`config.mk`:
```
export PLATFORM = ihp-sg13g2
export DESIGN_NAME = ddr_arbiter
export DESIGN_NICKNAME = d
export VERILOG_FILES = /design/src/rtl/ddr_arbiter.sv
export SDC_FILE = /design/constraint.sdc
export NUM_CORES = 1
export LEC_CHECK = 0
export ABC_AREA = 1
export BUFFER_PORTS_ARGS = -buffer_cell sg13g2_buf_2
export CAP_MARGIN = 30
export CORE_ASPECT_RATIO = 0.7
export CORE_MARGIN = 24
export CORE_UTILIZATION = 52
export CTS_CLUSTER_DIAMETER = 150
export DETAILED_ROUTE_END_ITERATION = 10
export PLACE_DENSITY = 0.95
export SYNTH_ARGS = -nofsm -noshare
export SYNTH_HDL_FRONTEND = slang
export SYNTH_SLANG_ARGS = --single-unit
```
`constraint.sdc`:
```
create_clock -name clk -period 2.4 [get_ports clk]
set_clock_uncertainty 0.2 [all_clocks]
set_input_delay 0.12 -clock clk [delete_from_list [all_inputs] [get_ports clk]]
set_output_delay 0.12 -clock clk [all_outputs]
set_load 0.05 [all_outputs]
```
`src/rtl/ddr_arbiter.sv`:
```
// Round-robin arbiter sharing one DDR line port between two cache-line requesters.
// Each request runs an optional writeback and then a refill read; same-line misses share one read.
module ddr_arbiter #(
    parameter int ADDR_W = 27,
    parameter int DATA_W = 128
) (
    input  logic                  clk,
    input  logic                  rstn,
    input  logic [1:0]            req_valid,
    output logic [1:0]            req_ready,
    input  logic [2*ADDR_W-1:0]   req_raddr,
    input  logic [1:0]            req_wb,
    input  logic [2*ADDR_W-1:0]   req_waddr,
    input  logic [2*DATA_W-1:0]   req_wdata,
    output logic [1:0]            resp_valid,
    output logic [DATA_W-1:0]     resp_data,
    output logic [ADDR_W-1:0]     wr_addr,
    output logic [DATA_W-1:0]     wr_data,
    output logic                  wr_valid,
    input  logic                  wr_ready,
    output logic [ADDR_W-1:0]     rd_addr,
    output logic                  rd_avalid,
    input  logic                  rd_aready,
    input  logic [DATA_W-1:0]     rd_data,
    input  logic                  rd_valid,
    output logic                  rd_dready
);

    typedef enum logic [2:0] {IDLE, WB_REQ, WB_WAIT, RD_REQ, RD_DATA, RESP} state_t;

    state_t              state, state_nxt;
    logic                rr_ptr;
    logic                gnt;
    logic                share;
    logic [ADDR_W-1:0]   raddr_q;
    logic [ADDR_W-1:0]   waddr_q;
    logic [DATA_W-1:0]   wdata_q;

    logic                any_req;
    logic                g;
    logic                other;
    logic                coalesce;
    logic [ADDR_W-1:0]   g_raddr;
    logic [ADDR_W-1:0]   o_raddr;
    logic [ADDR_W-1:0]   g_waddr;
    logic [DATA_W-1:0]   g_wdata;

    // The favoured requester wins if it is asking; otherwise the other one does.
    assign any_req  = |req_valid;
    assign g        = req_valid[rr_ptr] ? rr_ptr : ~rr_ptr;
    assign other    = ~g;
    assign g_raddr  = g ? req_raddr[2*ADDR_W-1:ADDR_W] : req_raddr[ADDR_W-1:0];
    assign o_raddr  = g ? req_raddr[ADDR_W-1:0]        : req_raddr[2*ADDR_W-1:ADDR_W];
    assign g_waddr  = g ? req_waddr[2*ADDR_W-1:ADDR_W] : req_waddr[ADDR_W-1:0];
    assign g_wdata  = g ? req_wdata[2*DATA_W-1:DATA_W] : req_wdata[DATA_W-1:0];
    // A second requester that needs its own writeback cannot ride along on this read.
    assign coalesce = req_valid[other] && (o_raddr == g_raddr) && !req_wb[other];

    always_comb begin
        state_nxt  = state;
        req_ready  = '0;
        resp_valid = '0;
        wr_valid   = 1'b0;
        wr_addr    = '0;
        wr_data    = '0;
        rd_avalid  = 1'b0;
        rd_addr    = '0;
        rd_dready  = 1'b0;
        case (state)
            IDLE: begin
                if (any_req) begin
                    req_ready[g] = 1'b1;
                    if (coalesce) req_ready[other] = 1'b1;
                    state_nxt = req_wb[g] ? WB_REQ : RD_REQ;
                end
            end
            WB_REQ: begin
                wr_valid = 1'b1;
                wr_addr  = waddr_q;
                wr_data  = wdata_q;
                if (wr_ready) state_nxt = WB_WAIT;
            end
            WB_WAIT: begin
                if (wr_ready) state_nxt = RD_REQ;
            end
            RD_REQ: begin
                rd_avalid = 1'b1;
                rd_addr   = raddr_q;
                if (rd_aready) state_nxt = RD_DATA;
            end
            RD_DATA: begin
                rd_dready = 1'b1;
                if (rd_valid) state_nxt = RESP;
            end
            RESP: begin
                resp_valid[gnt] = 1'b1;
                if (share) resp_valid[~gnt] = 1'b1;
                state_nxt = IDLE;
            end
            default: state_nxt = IDLE;
        endcase
    end

    always_ff @(posedge clk or negedge rstn) begin
        if (!rstn) begin
            state     <= IDLE;
            rr_ptr    <= 1'b0;
            gnt       <= 1'b0;
            share     <= 1'b0;
            raddr_q   <= '0;
            waddr_q   <= '0;
            wdata_q   <= '0;
            resp_data <= '0;
        end else begin
            state <= state_nxt;
            if (state == IDLE && any_req) begin
                gnt     <= g;
                rr_ptr  <= other;
                share   <= coalesce;
                raddr_q <= g_raddr;
                waddr_q <= g_waddr;
                wdata_q <= g_wdata;
            end
            if (state == RD_DATA && rd_valid) resp_data <= rd_data;
            if (state == RESP) share <= 1'b0;
        end
    end

endmodule

```
==> results of run 1 <==
final timing paths:
path                            endpoint  cells past startpoint  slack [ns]
setup / recovery              raddr_q[6]                     12        0.04
hold / removal               raddr_q[16]                      2        0.07
setup reg to reg              raddr_q[6]                     12        0.04
hold reg to reg            resp_data[45]                      1        0.12
max in group asynchronous  resp_data[55]                      5        1.19
min in group clk                   share                      5        0.07
area by class of cell:
class | instances | area, um^2 | share of cell area
Sequential cell | 316 | 15500 | 0.340
Multi-Input combinational cell | 1156 | 10700 | 0.234
Inverter | 24 | 140 | 0.00307
Clock inverter | 1 | 10.9 | 0.000239
Timing Repair Buffer | 1522 | 17200 | 0.377
Clock buffer | 49 | 2030 | 0.0446
kinds of logic after synthesis:
logic type,count (synthesis),synth area share
AOI/OAI and AO/OA,14,0.00478
and+or+nand+nor,996,0.287
DFF,316,0.558
xor gates and xnor gates,18,0.00942
muxes,128,0.0838
buffers and inverters,120,0.0570
sequential cells by signal (all words and copies together), names as in the netlist:
name       cells
state          3
resp_data    128
raddr_q       27
share          1
gnt            1
rr_ptr         1
waddr_q       27
wdata_q      128
layout by cell type, fill, tap and decap left out:
master	count
dfrbpq_1	316
dlygate4sd3_1	499
nor2_1	31
nand3_1	187
nand2_2	1
inv_4	2
nand2_1	578
buf_8	12
buf_1	183
a21oi_1	8
nand2b_1	6
nor2_2	3
mux2_1	128
inv_1	21
inv_2	2
a21oi_2	1
xnor2_1	18
buf_4	3
nand4_1	1
o21ai_1	5
nor2b_1	188
nor3_2	1
buf_2	834
buf_16	40
report_power, final:
part	internal (W)	switching, W
Sequential	0.0107	0.00145
Combinational	0.00599	0.00807
Clock	0.00270	0.00177
Total	0.0194	0.0113
through the flow:
| stage | setup TNS [ns] | cells | hold WS [ns] | cell area, um^2 |
|---|---|---|---|---|
| floorplan | 0 | 1592 | 0.0170 | 27700 |
| detailed placement | 0 | 2517 | 0.100 | 35200 |
| global placement | 0 | 2517 | 0.104 | 35200 |
| finish | 0 | 3068 | 0.0652 | 45500 |
| CTS | 0 | 3066 | 0.00686 | 45400 |
| global route | -0.0201 | 3068 | 0.0364 | 45500 |
critical path, cell delays in order, from the launching register on:
cell and delay, ns:
dfrbpq_1 0.21, nor2_2 0.12, nand2_2 0.09, a21oi_2 0.16, inv_4 0.06, buf_2 0.14
buf_2 0.14, buf_1 0.15, buf_1 0.19, buf_2 0.18, nand2_1 0.09, nand3_1 0.12
dlygate4sd3_1 0.41
per-layer routing:
layer | global-route usage | share of wire | vias to the layer above
Metal5 | 0.00529 | 0.017 | -
Metal4 | 0.0824 | 0.17 | 249
Metal3 | 0.329 | 0.39 | 2846
Metal2 | 0.541 | 0.42 | 10300
Metal1 | - | - | 8319
timing repair:
action / CTS / global route
endpoints found under the hold margin: 314 / 0
setup buffers: 0 / 2
hold buffers: 499 / 0
resized for setup: 0 / 7
endpoints found under the setup margin: 0 / 19
==> results.toml, run 1 <==
[run_status]
outcome = "completed"

[yosys]
ys.flop_type = "dfrbpq_1"
synth_commonest_cells = "nand2_1, dfrbpq_1, nor2b_1, nand3_1, mux2_1"
yosysTopAreaCellShare = 0.558
synth_most_common_cell = "nand2_1"
synthTopCellsByArea = "dfrbpq_1, nand2_1, mux2_1"
syn_avg_cell_area_um2 = 17.4
yosysUniqueCellTypes = 22
yosysWarnings = 1
syn_nets = 2093
synth.ff_latch_count = 316
synth_area_mm2 = 0.0277
syn-instance-count = 1592
ys_seq_area_frac = 0.558
synth_area_leader_cell = "dfrbpq_1"

[timing]
hold_violations = 0
min_period_over_period = 0.985
relSlewSlack = 0.842
slew_violations = 0
setup_violations = 0
drv_fanout = 0
worst_slew_pin_slew_ns = 0.397
fin_crit_ns = 2.36
postLayoutSetupSlackWorst_ns = 0.0350
max_freq_mhz = 423

[pwr]
powerDensity_mw_per_mm2 = 675
power_w = 0.0307
peakVddDrop_mv = 14.4
p_leak_nw = 1030

[setup_path]
critical_path_class = "flip-flop to flip-flop"
endpoint_kind = "flip-flop"
worstPathMaxFanout = 8
critical_path.startpoint = "state[0]"
r2r_start = "state[0]"
cp.required_ns = 2.39
crit_arrival_ns = 2.35
critPathLaunchType = "flip-flop"

[cells_and_area]
fillers = 1138
nets = 3570
final_core_util = 0.873
syn_to_final_growth_pct = 64.0
antenna_cells = 0
drive_gt1_frac = 0.293

[clock_tree]
cts_root_buffer = "buf_8"
cts.clk_slew.worst_paths_ns = 0.03
cts_tree = "done"
clk_latency_ns = 0.30
cts_buffers = 49
cts.sinks = 316
clockBufferDepth = 3
h-tree-depth = 3

[placement]
gp_congestion = 0.684
port_buffers = 817
place.detailed.hpwl_um = 82700
pre_cts_ws_ns = 0.538

[flow_run]
max_cap_viol_count = 0

[drt]
drc = 0
dr.first_iter.drc_count = 3135
wl_metal2_um = 60800
finalWirelength_um = 145000
route.metal4.wl_um = 25200
vias = 21700
via_per_inst = 7.08
drt.antenna.violating_nets = 0
metal3_length_um = 57000
drtPass1Iterations = 5
wl_per_cell_um = 47.4

[floorplan]
io_pins = 818
fp.dieArea_mm2 = 0.0781
fp.dieH_um = 241
start_util = 0.532
rows = 50
nWellTaps = 0
die_w_um = 324
core-area_mm2 = 0.0521

[global_route]
grt_start_max_net_pins = 9
grt.overflow.total = 0
grt_pass1_wl_um = 196000
grt_pass1_vias = 20400
grt_usage = 0.232
grt_antenna_before_repair = 0

[min_path]
hp-class = "input pin to async pin"
Note: power is estimated with default switching activity, not from simulation.
==> run 2, diff against run 1 <==
--- a/config.mk
+++ b/config.mk
@@ -8,12 +8,11 @@
 export ABC_AREA = 1
 export BUFFER_PORTS_ARGS = -buffer_cell sg13g2_buf_2
 export CAP_MARGIN = 30
-export CORE_ASPECT_RATIO = 0.7
 export CORE_MARGIN = 24
-export CORE_UTILIZATION = 52
+export CORE_UTILIZATION = 48
 export CTS_CLUSTER_DIAMETER = 150
 export DETAILED_ROUTE_END_ITERATION = 10
-export PLACE_DENSITY = 0.95
+export PLACE_DENSITY = 0.92
 export SYNTH_ARGS = -nofsm -noshare
 export SYNTH_HDL_FRONTEND = slang
 export SYNTH_SLANG_ARGS = --single-unit
==> constraint.sdc (replaced) <==
create_clock -name clk -period 2.3 [get_ports clk]
set_clock_uncertainty 0.2 [all_clocks]
set_input_delay 0.115 -clock clk [delete_from_list [all_inputs] [get_ports clk]]
set_output_delay 0.115 -clock clk [all_outputs]
set_load 0.05 [all_outputs]
==> run 2 against run 1 <==
  * Global-route usage is 2.0 points lower
  * Utilization is 6.2 points lower
  * Die area is 6.4% higher
  * Flip-flop and latch count stayed put
  * Register-to-register slack better by 0.05 ns
  * Clock power is 3% higher
  * Largest power group unchanged
  * Highest routed layer unchanged
==> results.toml, run 2 (synthesized netlist as in run 1, its figures left out) <==
[cells_and_area]
final_cells = 3080
drive_gt1_frac = 0.300
antenna_cells = 0
nets = 3582
fillers = 1500
final_common_cell = "buf_2"
layout_common_cells = "buf_2, nand2_1, dlygate4sd3_1, dfrbpq_1, nor2b_1"
syn_to_final_growth_pct = 64.7
top_regs = "resp_data x128, wdata_q x128"

[timing]
relSlewSlack = 0.788
whs_ns = 0.0510
fin_crit_ns = 2.22
worst_slew_pin_slew_ns = 0.531
max_freq_mhz = 451
drv_fanout = 0
slew_violations = 0
setup_violations = 0
min_period_over_period = 0.965
hold_violations = 0

[run_status]
outcome = "completed"

[floorplan]
fp.dieH_um = 288
nWellTaps = 0
start_util = 0.493
core-area_mm2 = 0.0562
io_pins = 818
fp.dieArea_mm2 = 0.0831
die_w_um = 288
rows = 62

[setup_path]
crit_arrival_ns = 2.20
worstPathMaxFanout = 8
endpoint_kind = "flip-flop"
cp.required_ns = 2.28
critical_path_class = "flip-flop to flip-flop"
critPathLaunchType = "flip-flop"

[drt]
route.metal4.wl_um = 22500
wl_per_cell_um = 46.0
drtPass1Iterations = 5
vias = 21500
drt.antenna.violating_nets = 0
finalWirelength_um = 142000
via_per_inst = 6.97
dr.first_iter.drc_count = 3234
wl_metal2_um = 61800
drc = 0
metal3_length_um = 56000

[clock_tree]
h-tree-depth = 3
cts_root_buffer = "buf_8"
clk_latency_ns = 0.31
cts.sinks = 316
clockBufferDepth = 3
cts_buffers = 49
cts.clk_slew.worst_paths_ns = 0.03
cts_tree = "done"

[global_route]
grt_pass1_vias = 20200
grt_usage = 0.212
grt_antenna_before_repair = 0
grt.overflow.total = 0
grt_pass1_wl_um = 194000
grt_start_max_net_pins = 9

[placement]
port_buffers = 817
place_inst = 2526
gp_congestion = 0.660
place.detailed.hpwl_um = 82600

[min_path]
hp-class = "input pin to flip-flop"

[pwr]
power_w = 0.0318
pwr-share-comb = 0.459
internal-power_w = 0.0203
clockPowerShare = 0.144
p_leak_nw = 1270
p_seq_frac = 0.397
swShare = 0.361
peakVddDrop_mv = 17.0
p_switching_w = 0.0115
powerDensity_mw_per_mm2 = 696

[flow_run]
max_cap_viol_count = 0
## run 2: cell count changes in the layout (fill, tap and decap cells not counted), sizes merged
cell / change
dlygate4sd3: +2
buf: +10
## run 2: what timing repair did
| item | in CTS | in global routing |
|---|---|---|
| resized for setup | 0 | 20 |
| endpoints found under the setup margin | 0 | 68 |
| hold endpoints to repair | 316 | 0 |
| setup buffers | 0 | 3 |
| hold buffers | 501 | 0 |
## run 2: power groups by stage
| stage | Sequential [W] | Combinational (W) | Clock, W |
|---|---|---|---|
| floorplan | 0.0135 | 0.00557 | 0 |
| global placement | 0.0121 | 0.00990 | 0 |
| detailed placement | 0.0122 | 0.0102 | 0 |
| CTS | 0.0122 | 0.0133 | 0.00440 |
| global route | 0.0127 | 0.0150 | 0.00470 |
| finish | 0.0126 | 0.0146 | 0.00459 |
## run 2: per-stage QoR
| stage | setup slack (ns) | instance area (um^2) | TNS (ns) | util |
|---|---|---|---|---|
| finish | 0.0802 | 45700 | 0 | 0.812 |
| global route | -0.0205 | 45700 | -0.0553 | 0.812 |
| CTS | 0.0524 | 45600 | 0 | 0.810 |
| detailed placement | 0.430 | 35400 | 0 | 0.629 |
| global placement | 0.555 | 35400 | 0 | 0.629 |
| floorplan | 0.634 | 27700 | 0 | - |
## run 2: cell type report
type	count	area [um^2]	share of cell area
flip-flops and latches	316	15500	0.339
clock buffers	49	2030	0.0444
inverters	24	140	0.00306
clock inverters	1	10.9	0.000238
multi-input cells	1156	10700	0.234
repair buffers	1534	17300	0.380
## run 2: worst paths after layout
check / start / to / slack (ns) / cells after the start
worst min register to register: resp_data[51] / resp_data[51] / 0.12 / 1
worst min-delay path: req_wb[0] / share / 0.05 / 8
worst max-delay path: state[0] / wdata_q[13] / 0.08 / 12
min in group asynchronous: rstn / wdata_q[7] / 0.31 / 2
worst max register to register: state[0] / wdata_q[13] / 0.08 / 12
max in group asynchronous: rstn / waddr_q[16] / 0.72 / 5
## run 2: routing by layer
layer | up-vias | share of wire | global-route usage
Metal3 | 2552 | 0.40 | 0.300
Metal2 | 10400 | 0.44 | 0.518
Metal5 | - | 0.0098 | 0.00240
Metal1 | 8338 | - | -
Metal4 | 142 | 0.16 | 0.0559
## run 2: critical path, cell delays in order, from the launching register on
cell and delay (ns):
dfrbpq_1 0.21, nor2_2 0.10, nand2_2 0.08, a21oi_2 0.12, inv_4 0.08, nor2_2 0.16
buf_8 0.14, buf_2 0.14, buf_2 0.14, buf_2 0.14, nand2_1 0.13, nand3_1 0.06
dlygate4sd3_1 0.39
==> run 3, diff against run 2 <==
--- a/config.mk
+++ b/config.mk
@@ -12,7 +12,7 @@
 export CORE_UTILIZATION = 48
 export CTS_CLUSTER_DIAMETER = 150
 export DETAILED_ROUTE_END_ITERATION = 10
-export PLACE_DENSITY = 0.92
+export PLACE_DENSITY = 0.84
 export SYNTH_ARGS = -nofsm -noshare
 export SYNTH_HDL_FRONTEND = slang
 export SYNTH_SLANG_ARGS = --single-unit
==> run 3 against run 2 <==
  * Sequential power hardly changed
  * Power is 1.1% lower
  * Combinational power hardly changed
  * Clock power hardly changed
  * Setup slack worse by 0.067 ns
  * Critical endpoint is now state[1]
  * Largest cell class unchanged
  * Highest routed layer unchanged
==> results.toml, run 3 (synthesized netlist as in run 1, its figures left out) <==
[setup_path]
cp_cell_sequence = "dlygate4sd3_1 -> buf_2 -> o21ai_1 -> a21oi_1 -> o21ai_1 -> dlygate4sd3_1 -> nand2b_1 -> nand2_1 -> dlygate4sd3_1 -> o21ai_1 -> dlygate4sd3_1"
worstPathMaxFanout = 4
cp_num_buf_inv = 5
cp.required_ns = 2.28
rrSetupSlack_ns = 0.08
critical_path_class = "input pin to flip-flop"
cpLargestDelayFamily = "buffers and inverters"
cpMostUsedCell = "dlygate4sd3_1"
crit_path_top_delay_cell = "dlygate4sd3_1"
crit_arrival_ns = 2.27
critPathLaunchType = "input pin"
endpoint_kind = "flip-flop"
max_stage_delay_ns = 0.39

[min_path]
hp-class = "input pin to async pin"

[pwr]
powerDensity_mw_per_mm2 = 690
peakVddDrop_mv = 16.4
p_leak_nw = 1260

[cells_and_area]
final_common_cell = "buf_2"
syn_to_final_growth_pct = 64.3
final_core_util = 0.810
antenna_cells = 0
layout_common_cells = "buf_2, nand2_1, dlygate4sd3_1, dfrbpq_1, nor2b_1"
top_regs = "resp_data x128, wdata_q x128"
nets = 3577
drive_gt1_frac = 0.294
fillers = 1562
final_area_mm2 = 0.0456

[timing]
postLayoutSetupSlackWorst_ns = 0.0136
min_period_over_period = 0.994
relSlewSlack = 0.825
rsz0062_at_grt = "true"
max_freq_mhz = 437
drv_fanout = 0
whs_ns = 0.0480
fin_crit_ns = 2.29
setup_tns_ns = 0
setup_violations = 0
worst_slew_pin_slew_ns = 0.439
slew_violations = 0
hold_violations = 0

[drt]
finalWirelength_um = 133000
wl_per_cell_um = 43.4
drtPass1Iterations = 5
drt.antenna.violating_nets = 0
vias = 20600
dr.first_iter.drc_count = 2534
drc = 0
via_per_inst = 6.70

[clock_tree]
clk_latency_ns = 0.30
cts_root_buffer = "buf_8"
cts_tree = "done"
cts.sinks = 316
clockBufferDepth = 3
h-tree-depth = 3
cts_buffers = 49
cts.clk_slew.worst_paths_ns = 0.03

[floorplan]
io_pins = 818
die_w_um = 288
core-area_mm2 = 0.0562
fp.dieArea_mm2 = 0.0831
rows = 62
start_util = 0.493
nWellTaps = 0
fp.dieH_um = 288

[global_route]
grt_usage = 0.200
grt_pass1_wl_um = 184000
grt_antenna_before_repair = 0
grt_pass1_vias = 19800
grt.overflow.total = 0
grt_start_max_net_pins = 9

[placement]
place.detailed.hpwl_um = 79300
postPlaceCellArea_mm2 = 0.0353
pre_cts_ws_ns = 0.475
port_buffers = 817
gp_congestion = 0.654

[run_status]
outcome = "completed"

[flow_run]
max_cap_viol_count = 0
==> run 3: cell types whose count changed in the layout (fill, tap and decap cells not counted) <==
| cell | delta |
|---|---|
| buf_1 | +14 |
| buf_2 | -19 |
| buf_4 | +4 |
| buf_8 | -4 |
| nor2_1 | +1 |
| nor2_2 | -1 |
==> run 3: what timing repair did <==
| item | 4_1_cts | 5_1_grt |
|---|---|---|
| endpoints found under the setup margin | 0 | 34 |
| setup buffers | 0 | 4 |
| hold buffers | 501 | 0 |
| hold endpoints to repair | 314 | 0 |
| resized for setup | 0 | 9 |
==> run 3: layout make-up <==
cell class                      instances  area, um^2  area share
Multi-Input combinational cell       1156       10700       0.234
Inverter                               24         140     0.00307
Sequential cell                       316       15500       0.340
Clock inverter                          1        10.9    0.000239
Timing Repair Buffer                 1529       17200       0.378
Clock buffer                           49        2030      0.0445
==> run 3: per-stage QoR <==
step           power [W]  instances
2_1_floorplan     0.0191       1592
3_3_place_gp      0.0220       2520
3_5_place_dp      0.0223       2520
4_1_cts           0.0297       3071
5_1_grt           0.0321       3075
6_report          0.0314       3075
==> run 3: path summary, 6_finish.rpt <==
check                              from            to  cells after the start
max reg2reg                    state[0]   wdata_q[31]                     12
max in group asynchronous          rstn   raddr_q[22]                      4
min in group clk              req_wb[0]         share                      8
min                                rstn  wdata_q[125]                      2
max                        req_valid[0]      state[1]                     11
min reg2reg                         gnt           gnt                      2
==> run 3: per-layer routing <==
metal | part of all wire | GRT usage | vias up | routed length (um)
Metal4 | 0.14 | 0.0469 | 89 | 18200
Metal3 | 0.40 | 0.286 | 2080 | 53900
Metal5 | 0.0054 | 0.00167 | - | 723
Metal1 | - | - | 8323 | -
Metal2 | 0.45 | 0.489 | 10100 | 60600
==> run 3: power breakdown <==
part	internal (W)	switching, W	total [W]
combinational	0.00628	0.00806	0.0143
clock	0.00282	0.00177	0.00458
sequential	0.0112	0.00133	0.0125
total	0.0203	0.0112	0.0314
